[config.mk]
export PLATFORM = ihp-sg13g2
export DESIGN_NAME = reset_sequencer
export DESIGN_NICKNAME = d
export VERILOG_FILES = /design/src/rtl/rst_seq_pkg.sv /design/src/rtl/btn_debouncer.sv /design/src/rtl/reset_sequencer.sv
export SDC_FILE = /design/constraint.sdc
export NUM_CORES = 1
export LEC_CHECK = 0
export ABC_CLOCK_PERIOD_IN_PS = 2750
export BUFFER_PORTS_ARGS = -buffer_cell sg13g2_buf_2
export CORE_MARGIN = 25
export CORE_UTILIZATION = 35
export CTS_CLUSTER_DIAMETER = 200
export DETAILED_ROUTE_END_ITERATION = 8
export PLACE_DENSITY = 0.56
export SYNTH_ARGS = -nofsm -noshare
export SYNTH_HDL_FRONTEND = slang
export SYNTH_SLANG_ARGS = --single-unit
[constraint.sdc]
create_clock -name Clk -period 2.75 [get_ports Clk]
set_input_delay 0.275 -clock Clk [delete_from_list [all_inputs] [get_ports Clk]]
set_output_delay 0.275 -clock Clk [all_outputs]
set_load 0.005 [all_outputs]
[src/rtl/rst_seq_pkg.sv]
// rst_seq_pkg: state and cause encodings shared by the reset sequencer files.
package rst_seq_pkg;
   typedef enum logic [1:0] {HOLD = 2'd0, WAIT_REL = 2'd1, RUN = 2'd2} state_e;
   typedef enum logic [1:0] {CAUSE_POR = 2'd0, CAUSE_BTN = 2'd1, CAUSE_WDT = 2'd2} cause_e;

   function automatic int cnt_w(input int n);
      return (n > 1) ? $clog2(n) : 1;
   endfunction
endpackage

[src/rtl/btn_debouncer.sv]
// btn_debouncer: synchronizes the raw button, debounces it and flags debounced presses.
module btn_debouncer
   import rst_seq_pkg::*;
#(
   parameter int DEBOUNCE_CYCLES = 16
) (
   input  logic Clk,
   input  logic Reset,
   input  logic Btn,
   output logic Level,
   output logic Press
);
   localparam int CW = cnt_w(DEBOUNCE_CYCLES);

   logic          sync1_q, sync2_q;
   logic          level_q, level_d;
   logic          press_q, press_d;
   logic [CW-1:0] cnt_q, cnt_d;

   always_comb begin
      level_d = level_q;
      cnt_d   = '0;
      if (sync2_q != level_q) begin
         if (cnt_q == CW'(DEBOUNCE_CYCLES - 1))
            level_d = ~level_q;
         else
            cnt_d = cnt_q + 1'b1;
      end
      press_d = level_d & ~level_q;
   end

   always_ff @(posedge Clk or posedge Reset) begin
      if (Reset) begin
         sync1_q <= 1'b0;
         sync2_q <= 1'b0;
         level_q <= 1'b0;
         press_q <= 1'b0;
         cnt_q   <= '0;
      end else begin
         sync1_q <= Btn;
         sync2_q <= sync1_q;
         level_q <= level_d;
         press_q <= press_d;
         cnt_q   <= cnt_d;
      end
   end

   assign Level = level_q;
   assign Press = press_q;
endmodule

[src/rtl/reset_sequencer.sv]
// reset_sequencer: stretches POR, button and watchdog resets into clean Cpu_Rst pulses.
module reset_sequencer
   import rst_seq_pkg::*;
#(
   parameter int DEBOUNCE_CYCLES = 16,
   parameter int HOLD_CYCLES     = 8,
   parameter int WDT_CYCLES      = 1024
) (
   input  logic       Clk,
   input  logic       Reset,
   input  logic       Btn_Rst,
   input  logic       Wdt_En,
   input  logic       Wdt_Kick,
   output logic       Cpu_Rst,
   output logic [1:0] Rst_Cause,
   output logic       Rst_Done
);
   localparam int HW = cnt_w(HOLD_CYCLES);
   localparam int WW = cnt_w(WDT_CYCLES);

   state_e        state_q, state_d;
   cause_e        cause_q, cause_d;
   logic [HW-1:0] hold_q, hold_d;
   logic [WW-1:0] wdt_q, wdt_d;
   logic          cpu_rst_q, cpu_rst_d;
   logic          done_q, done_d;
   logic          level, press;

   btn_debouncer #(.DEBOUNCE_CYCLES(DEBOUNCE_CYCLES)) u_deb (
      .Clk   (Clk),
      .Reset (Reset),
      .Btn   (Btn_Rst),
      .Level (level),
      .Press (press)
   );

   always_comb begin
      state_d = state_q;
      cause_d = cause_q;
      hold_d  = (state_q == HOLD) ? hold_q + 1'b1 : '0;
      wdt_d   = '0;
      if (state_q == HOLD) begin
         if (hold_q == HW'(HOLD_CYCLES - 1))
            state_d = (cause_q == CAUSE_BTN && level) ? WAIT_REL : RUN;
      end else if (state_q == WAIT_REL) begin
         if (!level)
            state_d = RUN;
      end else if (state_q == RUN) begin
         wdt_d = (!Wdt_En || Wdt_Kick) ? '0 : wdt_q + 1'b1;
         // button outranks a coincident watchdog expiry; a kick cancels expiry
         if (press) begin
            state_d = HOLD;
            cause_d = CAUSE_BTN;
         end else if (Wdt_En && !Wdt_Kick && wdt_q == WW'(WDT_CYCLES - 1)) begin
            state_d = HOLD;
            cause_d = CAUSE_WDT;
         end
      end else begin
         state_d = HOLD;
      end
      if (state_d == HOLD && state_q != HOLD) begin
         hold_d = '0;
         wdt_d  = '0;
      end
      cpu_rst_d = (state_d != RUN);
      done_d    = cpu_rst_q & ~cpu_rst_d;
   end

   always_ff @(posedge Clk or posedge Reset) begin
      if (Reset) begin
         state_q   <= HOLD;
         cause_q   <= CAUSE_POR;
         hold_q    <= '0;
         wdt_q     <= '0;
         cpu_rst_q <= 1'b1;
         done_q    <= 1'b0;
      end else begin
         state_q   <= state_d;
         cause_q   <= cause_d;
         hold_q    <= hold_d;
         wdt_q     <= wdt_d;
         cpu_rst_q <= cpu_rst_d;
         done_q    <= done_d;
      end
   end

   assign Cpu_Rst   = cpu_rst_q;
   assign Rst_Cause = cause_q;
   assign Rst_Done  = done_q;
endmodule

Word-level counts from Yosys, hierarchy flattened
Index checks and enable logic that the tools add are counted.

Register bits after elaboration: 27. Bits of input ports: 5. Output and inout port bits: 4.

Add/sub/neg operators: 3. Eq/ne operators: 8. Mux-type cells: 21. Bitwise operators: 6. Reduce and logical (&&, ||, !) cells: 12.

Operators by type and width (count): $mux 10 (5); $mux 2 (10); $add 10x1->10 const B (1); $eq 10x10->1 const B (1); $mux 4 (2); $mux 3 (2); $add 4x1->4 const B (1); $eq 2x1->1 const B (2); $eq 4x4->1 const B (1); $logic_and 1x1->1 (4); $logic_not 2->1 (2); $not 1->1 (4); $reduce_and 4->1 (1); $reduce_bool 2->1 (2); $add 3x1->3 const B (1); $eq 3x3->1 const B (1); $and 1x1->1 (2); $eq 2x2->1 const B (1); $logic_not 1->1 (2); $mux 1 (2); $ne 2x2->1 const B (1); $logic_or 1x1->1 (1); $ne 1x1->1 (1).

Depth between registers and ports, before layout
Gate-level depths: netlist (run 1).

Word-level depth: 11. Depth in mapped cells: 5. Mapped depth without buffers: 4.

By module
A second synthesis (run 1) with hierarchy kept.

Cells, all modules: 106. Area, all modules: 2073.9 sq um.

By module, submodules not included: reset_sequencer (instances 1, cells an instance 82, area an instance 1535.0 sq um, seq. area each 930.8 sq um); btn_debouncer (instances 1, cells an instance 24, area an instance 538.9 sq um, seq. area each 391.9 sq um).

Worst setup path after synthesis (run 1)
OpenSTA, ideal clock, no wires.

Path type: register to register. Start point: register wdt_q[0]. End point: register cause_q[0] (netlist: Rst_Cause[0]). Arrival time: 857 ps. Required time: 2631 ps. Setup slack: 1774 ps. Cell stages (with the launch flop): 6. Path through: dfrbpq_1 and4_1 buf_8 nand4_1 or2_1 a21o_1.

Longest elaborated chain between the ends: 4.

RTL lines: start: declaration (line reset_sequencer.sv:24) `logic [WW-1:0] wdt_q, wdt_d;`; start signal: assignment (line reset_sequencer.sv:81) `wdt_q <= wdt_d;`; $eq 10x10->1 (line reset_sequencer.sv:54) `end else if (Wdt_En && !Wdt_Kick && wdt_q == WW'(WDT_CYCLES - 1)) begin`; $logic_and 1x1->1 (line reset_sequencer.sv:54); $reduce_bool 2->1 (no line); $reduce_and 4->1 (no line); end signal: assignment (line reset_sequencer.sv:79) `cause_q <= cause_d;`; end: declaration (line reset_sequencer.sv:22) `cause_e cause_q, cause_d;`.

Every way passes these cells. A chain may end at the register's enable or synchronous reset.

Worst setup path in the final report (run 1)
Same ends and word-level chain as after synthesis.

==> PnR_summary.wiki, run 1 <==
{| class="wikitable"
! Metric !! Value
|-
| Synth top area share || 63.34%
|-
| Area of the die || 0.01619 sq mm
|-
| Share of the yosys chip area belonging to registers || 63.34%
|-
| Area growth, synth to finish || 7.472%
|-
| Synthesized flop and latch total || 27
|-
| Grt ovf || 0
|-
| Worst path cell trace || and4_1 -> nand4_1 -> or2_1 -> a21o_1
|-
| Endpoint required time on the critical path || 2830 ps
|-
| Mean instance size in the synthesized netlist || 20.08 sq um
|-
| Metal3 wirelength from detailed routing || 1.253 mm
|-
| Per-cell routed wire length || 21.07 microns
|-
| Iteration-0 DRC count of the detailed router || 15
|-
| Worst-Skew Late Latency || 190 ps
|-
| Detailed-route DRC error count || 0
|-
| Biggest fanout along the worst timing path || 7
|-
| Pin slew with the least headroom to its limit || 248.4 ps
|-
| First-pass GRT wire length || 4.341 mm
|-
| Dpl hpwl || 1.881 mm
|-
| Setup CP Type || reg2reg
|-
| Xor and xnor fraction of the mapped netlist area || 10.43%
|-
| Effective utilization at floorplan || 35.97%
|-
| Total routed wirelength || 2.549 mm
|-
| RSZ-0062 raised after global routing || false
|-
| Number of global-route vias before repair || 769
|-
| Standard cell with the maximum stage delay on the critical path || sg13g2_and4_1
|-
| Most common flop cell mapped by yosys || sg13g2_dfrbpq_1
|-
| Largest clock skew in the final design || 3.834 ps
|-
| Amount of wire on Metal4 after detailed routing || 7 microns
|-
| Largest net degree at the start of global routing || 9
|-
| Total nets after synthesis || 109
|-
| Count of mapped cells out of synthesis || 104
|-
| Sum of negative setup slack || 0 ps
|-
| Startpoint type of the worst setup path || flop
|-
| Count of max-cap constraint violations || 0
|-
| Initial antenna violation count || 0
|-
| Cell family with most CP delay || simple AND/OR/NAND/NOR gates
|-
| Worst-case setup margin in the final layout || 1619 ps
|-
| Depth of the most critical reg-to-reg path || 4
|-
| Static Leakage || 230.3 nW
|-
| Placed Area || 0.002166 sq mm
|-
| Worst supply voltage drop on vdd || 0.002622 V
|-
| Fraction of layout instances using a drive strength above 1 || 11.57%
|-
| Ratio of total power to cell area || 309.1 mW/mm^2
|-
| Global-route total usage across every layer || 2.472%
|-
| Endpoint type of the worst setup path || flop
|-
| Count of placed standard cells including taps || 115
|-
| Wire length on Metal2 || 1.288 mm
|-
| Cells resized by post-CTS repair || 0
|-
| Final period utilization || 41.14%
|-
| Yosys warnings || 1
|-
| Ports || 9
|-
| Die outline width || 127.2 microns
|-
| Max-fanout violation count || 0
|-
| Via Count || 698
|-
| Fin crit period || 1131 ps
|-
| Post-CTS setup-driven buffer insertion count || 0
|-
| TritonRoute pass-1 iters || 4
|-
| Nets@finish || 127
|-
| Root Buffer Master || sg13g2_buf_4
|-
| Placeable Area || 0.005806 sq mm
|-
| Critical Path Stages || 4
|-
| Run status || completed
|-
| Placer congestion estimate || 0.4965
|-
| Number of antenna repair diodes || 0
|-
| Setup violations, final || 0
|-
| Number of nets still failing antenna checks after routing || 0
|-
| TAP cells || 0
|-
| Number of buffers inserted during clock tree synthesis || 5
|-
| Post-placement setup slack || 1544 ps
|-
| Tightest Hold Check Type || in2reg
|-
| Total count of hold-check failures in the final report || 0
|-
| Dominant combinational cell family by area after synthesis || simple AND/OR/NAND/NOR gates
|-
| Number of buffers and inverters on the critical path || 0
|-
| Mux share of post-synthesis cell area || 0%
|-
| Non-filler instance count after layout || 121
|-
| Row Count || 20
|-
| Filler cell count in the final layout || 367
|-
| Hold depth || 1
|-
| Number of distinct library cells after synthesis || 21
|-
| Upper clock frequency limit || 883.9 MHz
|-
| Compound-cell area share of the yosys netlist || 3.649%
|-
| Final instance area || 0.002244 sq mm
|-
| Worst stage delay on the critical path || 260 ps
|-
| Clock Tree Buf Depth || 2
|-
| Count of input and output buffers || 8
|-
| Clock input transition at the sequential cells of the worst setup and hold paths || 50 ps
|-
| Final hold slack || 163.2 ps
|-
| Total count of max-transition violations in the final report || 0
|-
| Post-route core utilization || 38.66%
|-
| Largest area contributor in the netlist || sg13g2_dfrbpq_1
|-
| Data arrival time of the critical path || 1210 ps
|-
| H-tree depth || 2
|-
| Number of buffers inserted by hold repair at cts || 0
|-
| Die Span Y || 127.2 microns
|-
| Per-cell via count in the routed design || 5.769
|-
| Simple-gate share of the synthesized area || 20.16%
|-
| CTS tree || built
|-
| Max_slew headroom || 90.09%
|-
| Main area contributors after synthesis || sg13g2_dfrbpq_1 (63%), sg13g2_xor2_1 (7.0%), sg13g2_nor2_1 (5.2%)
|-
| Post-layout power || 0.6937 mW
|-
| Post-Syn Area || 0.002088 sq mm
|-
| Sinks on the clock net || 27
|}
-- final cells by class --
cell class,instances,area [sq um],area share (%)
clock inverters,1,5.443,0.2425
repair buffers,12,101.6,4.527
multi-input cells,71,714.9,31.85
flip-flops and latches,27,1323,58.93
clock buffers,5,72.58,3.234
inverters,5,27.22,1.213
-- layer usage --
metal   global-route usage, %  up-vias  part of all wire, %
Metal1                      -      399                    -
Metal2                  5.262      297                   51
Metal3                  4.664        2                   49
Metal4                      0        0                 0.27
Metal5                      0        -                    0
-- cells in the final DEF, fill, tap and decap left out, drive strengths merged --
cell,n
xnor2,5
and4,2
a21oi,2
xor2,10
and3,1
nor2b,3
buf,17
and2,2
nand3b,1
or2,2
nand2,7
nor3,5
a21o,1
nor2,15
nand2b,2
dfrbpq,27
inv,6
nand4,3
o21ai,5
nand3,5
-- final timing paths --
path                                from              to  slack, ps
setup reg to reg                wdt_q[0]    Rst_Cause[0]       1620
setup / recovery                wdt_q[0]    Rst_Cause[0]       1620
max in group asynchronous          Reset      state_q[1]       1770
hold / removal                   Btn_Rst   u_deb.sync1_q        160
min in group asynchronous          Reset  u_deb.cnt_q[0]        350
hold reg to reg            u_deb.sync1_q   u_deb.sync2_q        200
-- logic make-up after synthesis --
family                 after synthesis
XOR/XNOR                            15
flip-flops                          27
buffers and inverters                6
AO/OA/AOI/OAI                        8
AND/OR/NAND/NOR                     48
-- flip-flops by register name, indices dropped and copies added (netlist names) --
register / cells
u_deb.cnt_q: 4
u_deb.sync2_q: 1
state_q: 2
hold_q: 3
u_deb.sync1_q: 1
u_deb.Level: 1
Rst_Cause: 2
wdt_q: 10
u_deb.Press: 1
Rst_Done: 1
Cpu_Rst: 1
-- synthesized netlist by cell type (2+ instances only) --
cell type and n:
sg13g2_nand4_1 3, sg13g2_nor2_1 15, sg13g2_and2_1 2, sg13g2_or2_1 2, sg13g2_xnor2_1 5, sg13g2_dfrbpq_1 27, sg13g2_nor3_1 5, sg13g2_inv_1 5
sg13g2_xor2_1 10, sg13g2_nand2_1 7, sg13g2_nor2b_1 3, sg13g2_o21ai_1 5, sg13g2_nand2b_1 2, sg13g2_nand3_1 5, sg13g2_a21oi_1 2
-- worst register-to-register path: cells and delay by family (launching register included) --
| kind | cells | stage delay (ps) |
|---|---|---|
| simple gates | 3 | 670 |
| flops | 1 | 230 |
| compound gates | 1 | 120 |
-- where the power goes --
group          total [mW]  internal [mW]  switching (mW)
Sequential          0.533          0.529         0.00392
Clock               0.146         0.0683          0.0775
Combinational      0.0149        0.00588         0.00900
Power figures use the tool's default switching activity.
==> run 2, diff against run 1 <==
- ABC_AREA: unset -> 1
- ABC_CLOCK_PERIOD_IN_PS: 2750 -> 1000
- PLACE_DENSITY: 0.56 -> 0.58
- clock period: 2.75 -> 1 ns (I/O delays scaled with it)
==> run 2 against run 1 <==
Sequential share of layout area fell by 5.4 points. The flow now finishes with violations (setup timing). Wire length rose by 18%. Largest cell class unchanged. Via count rose by 18%.
==> PnR_summary.wiki, run 2 <==
{| class="wikitable"
! Metric !! Value
|-
| Run status || finished with violations (was completed)
|-
| Violated checks || setup timing
|-
| Total count of hold-check failures in the final report || 0 (unchanged)
|-
| Post-layout power || 1.952 mW (was 0.6937 mW)
|-
| Share of the yosys chip area belonging to registers || 63.67% (was 63.34%)
|-
| Global-route total usage across every layer || 2.773% (was 2.472%)
|-
| Post-Syn Area || 0.002077 sq mm (was 0.002088 sq mm)
|-
| Depth of the most critical reg-to-reg path || 10 (was 4)
|-
| Reg2reg setup slack || -190 ps (was 1620 ps)
|-
| Regs by FF count || wdt_q: 10 flops, u_deb.cnt_q: 4 flops, hold_q: 3 flops (unchanged)
|-
| TritonRoute pass-1 iters || 4 (unchanged)
|-
| Amount of wire on Metal4 after detailed routing || 34 microns (was 7 microns)
|-
| Commonest cells in the netlist || sg13g2_dfrbpq_1 (27), sg13g2_inv_1 (17), sg13g2_nor2b_1 (14) (was sg13g2_dfrbpq_1 (27), sg13g2_nor2_1 (15), sg13g2_xor2_1 (10))
|-
| Worst-Skew Late Latency || 190 ps (about the same)
|-
| Main area contributors after synthesis || sg13g2_dfrbpq_1 (64%), sg13g2_nor2b_1 (6.1%), sg13g2_inv_1 (4.5%) (was sg13g2_dfrbpq_1 (63%), sg13g2_xor2_1 (7.0%), sg13g2_nor2_1 (5.2%))
|-
| Sinks on the clock net || 27 (unchanged)
|-
| Fraction of layout instances using a drive strength above 1 || 17.31% (was 11.57%)
|-
| Clock input transition at the sequential cells of the worst setup and hold paths || 50 ps (about the same)
|-
| H-tree depth || 2 (unchanged)
|-
| Most common flop cell mapped by yosys || sg13g2_dfrbpq_1 (unchanged)
|-
| Dpl hpwl || 2.254 mm (was 1.881 mm)
|-
| Max_slew headroom || 92.45% (was 90.09%)
|-
| Endpoint type of the worst setup path || flop (unchanged)
|-
| Effective utilization at floorplan || 37.90% (was 35.97%)
|-
| CTS tree || built (unchanged)
|-
| Most common cell after layout, fill and taps aside || sg13g2_dfrbpq_1 (unchanged)
|-
| Final period utilization || 119.0% (was 41.14%)
|-
| Die outline width || 127.0 microns (was 127.2 microns)
|-
| Flip-flop count of the largest register after layout || 10 (unchanged)
|-
| Data arrival time of the critical path || 1270 ps (was 1210 ps)
|-
| Wire length on Metal2 || 1.657 mm (was 1.288 mm)
|-
| Grt ovf || 0 (unchanged)
|-
| Placer congestion estimate || 0.4879 (was 0.4965)
|-
| Die Span Y || 127.0 microns (was 127.2 microns)
|-
| Synthesized flop and latch total || 27 (unchanged)
|-
| Count of max-cap constraint violations || 0 (unchanged)
|-
| Total count of max-transition violations in the final report || 0 (unchanged)
|-
| Peak-usage layer in the global routing report || Metal2 (unchanged)
|-
| Fin crit period || 1190 ps (was 1131 ps)
|-
| Setup violations, final || 15 (was 0)
|-
| Nets@finish || 160 (was 127)
|-
| Tightest Hold Check Type || reg2reg (was in2reg)
|-
| Global routing Metal3 resource utilization || 4.594% (was 4.664%)
|-
| Count of mapped cells out of synthesis || 114 (was 104)
|-
| Worst R2R End || wdt_q[6] (was Rst_Cause[0])
|-
| Biggest register || wdt_q (unchanged)
|-
| Endpoint required time on the critical path || 1080 ps (was 2830 ps)
|-
| Max-fanout violation count || 0 (unchanged)
|-
| Ports || 9 (unchanged)
|-
| Leading cell types in the layout, fill and taps excluded || sg13g2_dfrbpq_1 (25), sg13g2_buf_1 (23), sg13g2_inv_1 (17) (was sg13g2_dfrbpq_1 (27), sg13g2_nor2_1 (15), sg13g2_xor2_1 (10))
|-
| Worst supply voltage drop on vdd || 0.002216 V (was 0.002622 V)
|-
| Hold EP || u_deb.sync2_q (was u_deb.sync1_q)
|-
| RSZ-0062 raised after global routing || true (was false)
|-
| Logic gate share of total power || 2.7% (was 2.1%)
|-
| Number of antenna repair diodes || 0 (unchanged)
|-
| Detailed-route DRC error count || 0 (unchanged)
|-
| Clock Tree Buf Depth || 2 (unchanged)
|-
| Ratio of total power to cell area || 787.5 mW/mm^2 (was 309.1 mW/mm^2)
|-
| Internal Power || 1.693 mW (was 0.6030 mW)
|-
| Largest net degree at the start of global routing || 9 (unchanged)
|-
| Initial antenna violation count || 0 (unchanged)
|-
| Metal4 global-route usage || 0% (unchanged)
|-
| Metal3 wirelength from detailed routing || 1.320 mm (was 1.253 mm)
|-
| Power share of the clock group || 22.3% (was 21.0%)
|-
| Placeable Area || 0.005481 sq mm (was 0.005806 sq mm)
|-
| Filler cell count in the final layout || 334 (was 367)
|-
| Area of the die || 0.01614 sq mm (was 0.01619 sq mm)
|-
| Via Count || 823 (was 698)
|-
| Total routed wirelength || 3.012 mm (was 2.549 mm)
|-
| Static Leakage || 197.5 nW (was 230.3 nW)
|-
| Row Count || 19 (was 20)
|-
| Fraction of power consumed by sequential logic || 75.0% (was 76.8%)
|-
| Root Buffer Master || sg13g2_buf_4 (unchanged)
|-
| Total nets after synthesis || 119 (was 109)
|-
| Biggest fanout along the worst timing path || 8 (was 7)
|-
| Post-route core utilization || 45.22% (was 38.66%)
|-
| Count of input and output buffers || 8 (unchanged)
|-
| Source of the worst hold timing path || u_deb.sync1_q (was Btn_Rst)
|-
| Leading cell type by number of instances after synthesis || sg13g2_dfrbpq_1 (unchanged)
|-
| TAP cells || 0 (unchanged)
|-
| Largest area contributor in the netlist || sg13g2_dfrbpq_1 (unchanged)
|-
| Per-cell routed wire length || 19.31 microns (was 21.07 microns)
|-
| Largest clock skew in the final design || 3.012 ps (was 3.834 ps)
|-
| Area growth, synth to finish || 19.30% (was 7.472%)
|-
| Iteration-0 DRC count of the detailed router || 20 (was 15)
|-
| Hold depth || 0 (was 1)
|-
| Global-route track usage on Metal2 || 6.732% (was 5.262%)
|-
| Yosys warnings || 1 (unchanged)
|-
| Number of distinct library cells after synthesis || 17 (was 21)
|-
| Per-cell via count in the routed design || 5.276 (was 5.769)
|-
| Pin slew with the least headroom to its limit || 189.3 ps (was 248.4 ps)
|-
| Launching point of the worst reg2reg path || wdt_q[0] (unchanged)
|-
| Number of nets still failing antenna checks after routing || 0 (unchanged)
|-
| Upper clock frequency limit || 840.4 MHz (was 883.9 MHz)
|-
| Setup CP Type || reg2reg (unchanged)
|-
| Number of buffers inserted during clock tree synthesis || 5 (unchanged)
|-
| Mean instance size in the synthesized netlist || 18.22 sq um (was 20.08 sq um)
|-
| Synth top area share || 63.67% (was 63.34%)
|-
| Sw Share || 13.24% (was 13.04%)
|-
| Startpoint type of the worst setup path || flop (unchanged)
|-
| First-pass GRT wire length || 4.989 mm (was 4.341 mm)
|-
| Net switching power figure || 0.2584 mW (was 0.09043 mW)
|-
| Number of global-route vias before repair || 881 (was 769)
|-
| Worst-case setup margin in the final layout || -189.9 ps (was 1619 ps)
|}
==> run 2: cell count changes in the layout (fill, tap and decap cells not counted), moves of 3 or more <==
cell            previous run  this run
sg13g2_buf_1               4        23
sg13g2_xor2_1             10         3
sg13g2_nor2_1             15        10
sg13g2_buf_2               8        11
sg13g2_nand2_2             0         5
sg13g2_inv_1               6        17
sg13g2_o21ai_1             5         8
sg13g2_nor2b_1             3        14
==> run 2: how the worst max path moves through the flow <==
stage | startpoint | endpoint | slack (ps) | cells after the start
global placement | wdt_q[2] | wdt_q[1] | -120 | 10
CTS | wdt_q[2] | wdt_q[6] | -160 | 10
floorplan | wdt_q[0] | wdt_q[0] | -240 | 9
global route | wdt_q[1] | wdt_q[6] | -290 | 10
finish | wdt_q[0] | wdt_q[6] | -190 | 10
detailed placement | wdt_q[2] | wdt_q[6] | -180 | 10
==> run 2: critical path: stages (launching register included) <==
cell and delay [ps]:
sg13g2_dfrbpq_2 190, sg13g2_nand2_2 60, sg13g2_nor3_2 80, sg13g2_nand4_1 170
sg13g2_nor3_2 120, sg13g2_nand3_1 110, sg13g2_nand3_1 70, sg13g2_nand3_1 90
sg13g2_nand2_2 60, sg13g2_buf_8 90, sg13g2_nor2b_1 40
==> run 2: area by class of cell <==
cell class	instances	area (sq um)	share of cell area, %
Clock inverter	1	5.443	0.2196
Sequential cell	27	1326	53.51
Timing Repair Buffer	34	292.1	11.79
Clock buffer	7	87.09	3.514
Inverter	17	94.35	3.807
Multi-Input combinational cell	70	673.1	27.16
==> run 2: what timing repair did <==
item                                    4_1_cts  5_1_grt
setup buffers                                 5        0
hold buffers                                  1        0
gates resized for setup                       3        1
pin swaps                                     0        0
gates cloned                                  0        0
hold endpoints to repair                      1        0
endpoints found under the setup margin       15       15
==> run 2: power groups by stage <==
stage / registers [mW] / clock network [mW] / logic, mW
final: 1.46 / 0.435 / 0.0535
after detailed placement: 1.48 / 0 / 0.0503
after floorplan: 1.48 / 0 / 0.0270
after CTS: 1.46 / 0.452 / 0.0543
after global routing: 1.46 / 0.486 / 0.0595
after global placement: 1.48 / 0 / 0.0487
==> run 2: routing by layer <==
metal / vias to the layer above / share of wire [%]
Metal5: - / 0
Metal4: 0 / 1.1
Metal3: 8 / 44
Metal2: 342 / 55
Metal1: 473 / -
==> run 2: kinds of logic (layout without fill, tap and decap cells) <==
logic type	after synthesis	in the layout	share of synthesized area [%]
simple gates	50	50	21.22
buf+inv	17	59	4.454
compound gates	13	13	5.762
flops	27	27	63.67
xor+xnor	7	7	4.891
==> run 2: through the flow <==
stage / TNS [ps] / setup slack [ps] / hold slack, ps / instances / cell area, sq um
after CTS: -1761 / -158.7 / 198.6 / 156 / 2477
after global routing: -3699 / -287.7 / 201.3 / 156 / 2478
after global placement: -1135 / -116.7 / 185.2 / 143 / 2330
after floorplan: -2994 / -242.3 / 132.2 / 114 / 2083
after detailed placement: -1777 / -176.1 / 184.2 / 143 / 2330
final: -2276 / -189.9 / 198.1 / 156 / 2478
==> run 3, diff against run 2 <==
- ABC_CLOCK_PERIOD_IN_PS: 1000 -> 1300
- PLACE_DENSITY: 0.58 -> 0.56
- clock period: 1 -> 1.3 ns (I/O delays scaled with it)
==> run 3 against run 2 <==
The flow now finishes without violations. Fmax down 5.0%. Core utilization down 2.0 points. Non-clock buffer count down 12. Combinational power down 29%. Sequential share of layout area up 2.5 points. Sequential cell count unchanged. Via count down 2.7%. Clock power down 28%. Setup slack better by 240 ps. Largest cell class unchanged. Highest routed layer unchanged.
==> PnR_summary.wiki, run 3 (synthesis gave the netlist of run 2 again) <==
{| class="wikitable"
! Metric !! Value
|-
| Number of buffers and inverters on the critical path || 1 (unchanged)
|-
| Amount of wire on Metal4 after detailed routing || 5 microns (was 34 microns)
|-
| Run status || completed (was finished with violations)
|-
| Global-route total usage across every layer || 2.652% (was 2.773%)
|-
| Wire length on Metal2 || 1.289 mm (was 1.657 mm)
|-
| Post-route core utilization || 43.23% (was 45.22%)
|-
| Endpoint type of the worst setup path || flop (unchanged)
|-
| Power share of the clock group || 21.2% (was 22.3%)
|-
| Logic gate share of total power || 2.6% (was 2.7%)
|-
| Upper clock frequency limit || 798.4 MHz (was 840.4 MHz)
|-
| Cell family with most CP delay || simple AND/OR/NAND/NOR gates (unchanged)
|-
| Total count of max-transition violations in the final report || 0 (unchanged)
|-
| Clock Tree Buf Depth || 2 (unchanged)
|-
| Metal3 wirelength from detailed routing || 1.352 mm (was 1.320 mm)
|-
| Clock input transition at the sequential cells of the worst setup and hold paths || 50 ps (about the same)
|-
| Worst stage delay on the critical path || 210 ps (was 190 ps)
|-
| Pin slew with the least headroom to its limit || 215.9 ps (was 189.3 ps)
|-
| Max_slew headroom || 91.39% (was 92.45%)
|-
| Regs by FF count || wdt_q: 10 flops, u_deb.cnt_q: 4 flops, hold_q: 3 flops (unchanged)
|-
| Number of global-route vias before repair || 847 (was 881)
|-
| Ratio of total power to cell area || 623.6 mW/mm^2 (was 787.5 mW/mm^2)
|-
| Sinks on the clock net || 27 (unchanged)
|-
| Number of antenna repair diodes || 0 (unchanged)
|-
| Fin crit period || 1253 ps (was 1190 ps)
|-
| Area of the die || 0.01614 sq mm (unchanged)
|-
| Biggest register || wdt_q (unchanged)
|-
| Largest clock skew in the final design || 1.383 ps (was 3.012 ps)
|-
| Nets@finish || 148 (was 160)
|-
| Max-fanout violation count || 0 (unchanged)
|-
| Standard cell with the maximum stage delay on the critical path || sg13g2_dfrbpq_2 (unchanged)
|-
| Data arrival time of the critical path || 1340 ps (was 1270 ps)
|-
| Root Buffer Master || sg13g2_buf_4 (unchanged)
|-
| Ports || 9 (unchanged)
|-
| Dpl hpwl || 1.935 mm (was 2.254 mm)
|-
| Number of buffers inserted during clock tree synthesis || 5 (unchanged)
|-
| Biggest fanout along the worst timing path || 8 (unchanged)
|-
| Initial antenna violation count || 0 (unchanged)
|-
| Net switching power figure || 0.1930 mW (was 0.2584 mW)
|-
| Die Span Y || 127.0 microns (unchanged)
|-
| Fraction of power consumed by sequential logic || 76.2% (was 75.0%)
|-
| Placer congestion estimate || 0.4998 (was 0.4879)
|-
| Effective utilization at floorplan || 37.90% (unchanged)
|-
| CP most frequent cell || sg13g2_nand3_1 (unchanged)
|-
| Count of max-cap constraint violations || 0 (unchanged)
|-
| Total count of hold-check failures in the final report || 0 (unchanged)
|-
| Sw Share || 13.06% (was 13.24%)
|-
| Via Count || 801 (was 823)
|-
| Placed Area || 0.002201 sq mm (was 0.002330 sq mm)
|-
| Uppermost routed layer || Metal4 (unchanged)
|-
| Tightest Hold Check Type || reg2reg (unchanged)
|-
| Die outline width || 127.0 microns (unchanged)
|-
| Largest net degree at the start of global routing || 9 (unchanged)
|-
| Per-cell routed wire length || 18.63 microns (was 19.31 microns)
|-
| Setup CP Type || reg2reg (unchanged)
|-
| Grt ovf || 0 (unchanged)
|-
| Row Count || 19 (unchanged)
|-
| Setup violations, final || 0 (was 15)
|-
| Worst path cell trace || nand2_2 -> nor3_2 -> nand4_1 -> nor3_2 -> nand3_1 -> nand3_1 -> nand3_1 -> nand2_2 -> buf_8 -> nor2b_1 (unchanged)
|-
| First-pass GRT wire length || 4.600 mm (was 4.989 mm)
|-
| Total routed wirelength || 2.646 mm (was 3.012 mm)
|-
| Final instance area || 0.002370 sq mm (was 0.002478 sq mm)
|-
| Internal Power || 1.284 mW (was 1.693 mW)
|-
| Final period utilization || 96.35% (was 119.0%)
|-
| Placeable Area || 0.005481 sq mm (unchanged)
|-
| TritonRoute pass-1 iters || 2 (was 4)
|-
| Iteration-0 DRC count of the detailed router || 35 (was 20)
|-
| Most common cell after layout, fill and taps aside || sg13g2_dfrbpq_1 (unchanged)
|-
| Area growth, synth to finish || 14.06% (was 19.30%)
|-
| Endpoint required time on the critical path || 1390 ps (was 1080 ps)
|-
| Flip-flop count of the largest register after layout || 10 (unchanged)
|-
| TAP cells || 0 (unchanged)
|-
| Count of input and output buffers || 8 (unchanged)
|-
| H-tree depth || 2 (unchanged)
|-
| Per-cell via count in the routed design || 5.641 (was 5.276)
|-
| RSZ-0062 raised after global routing || true (unchanged)
|-
| Sum of negative setup slack || 0 ps (was -2276 ps)
|-
| Worst supply voltage drop on vdd || 0.004151 V (was 0.002216 V)
|-
| Filler cell count in the final layout || 337 (was 334)
|-
| Startpoint type of the worst setup path || flop (unchanged)
|-
| CTS tree || built (unchanged)
|-
| Static Leakage || 203.6 nW (was 197.5 nW)
|-
| Number of nets still failing antenna checks after routing || 0 (unchanged)
|-
| Fraction of layout instances using a drive strength above 1 || 16.20% (was 17.31%)
|-
| Worst-Skew Late Latency || 190 ps (about the same)
|-
| Detailed-route DRC error count || 0 (unchanged)
|-
| Leading cell types in the layout, fill and taps excluded || sg13g2_dfrbpq_1 (25), sg13g2_inv_1 (18), sg13g2_nor2b_1 (13) (was sg13g2_dfrbpq_1 (25), sg13g2_buf_1 (23), sg13g2_inv_1 (17))
|}
## run 3: path summary, 6_finish.rpt
path	slack, ps	depth (start not counted)	from	to
setup / recovery	50	10	wdt_q[0]	wdt_q[2]
hold / removal	200	0	u_deb.sync1_q	u_deb.sync2_q
setup reg to reg	50	10	wdt_q[0]	wdt_q[2]
hold reg to reg	200	0	u_deb.sync1_q	u_deb.sync2_q
max in group asynchronous	760	3	Reset	wdt_q[5]
min in group asynchronous	260	2	Reset	u_deb.cnt_q[2]
## run 3: area by class of cell
type / instances / area [sq um] / area share, %
clock buffer: 5 / 72.58 / 3.063
clock inverter: 1 / 5.443 / 0.2297
inverter: 17 / 92.53 / 3.905
multi-input combinational: 70 / 673.1 / 28.41
sequential: 27 / 1326 / 55.97
timing repair buffer: 22 / 199.6 / 8.423
## run 3: per-stage QoR
stage	hold slack, ps	worst slack [ps]	power, mW	cells
after floorplan	162.2	42.92	1.161	114
after global placement	185.9	12.66	1.173	128
after detailed placement	184.2	-48.34	1.174	128
after CTS	7.498	1.888	1.486	135
after global routing	210.5	-53.95	1.530	142
final	197.1	47.46	1.478	142
## run 3: power groups by stage
stage | Clock, mW | Combinational (mW) | Sequential, mW
2_1_floorplan | 0 | 0.0208 | 1.14
3_3_place_gp | 0 | 0.0327 | 1.14
3_5_place_dp | 0 | 0.0333 | 1.14
4_1_cts | 0.327 | 0.0332 | 1.13
5_1_grt | 0.362 | 0.0428 | 1.13
6_report | 0.313 | 0.0379 | 1.13
## run 3: metal layers
| metal | GRT usage (%) | up-vias |
|---|---|---|
| Metal1 | - | 437 |
| Metal2 | 5.891 | 362 |
| Metal3 | 4.817 | 2 |
| Metal4 | 0 | 0 |
| Metal5 | 0 | - |
## run 3: worst register-to-register path, stage by stage (launching register included)
cell,delay [ps]
sg13g2_dfrbpq_2,210
sg13g2_nand2_2,70
sg13g2_nor3_2,100
sg13g2_nand4_1,160
sg13g2_nor3_2,130
sg13g2_nand3_1,120
sg13g2_nand3_1,80
sg13g2_nand3_1,90
sg13g2_nand2_2,70
sg13g2_buf_8,90
sg13g2_nor2b_1,30
## run 3: timing repair
action,4_1_cts,5_1_grt
setup buffers,1,6
endpoints found under the hold margin,0,1
gates resized for setup,0,6
setup endpoints to repair,8,12
pin swaps,0,6
hold buffers,0,1
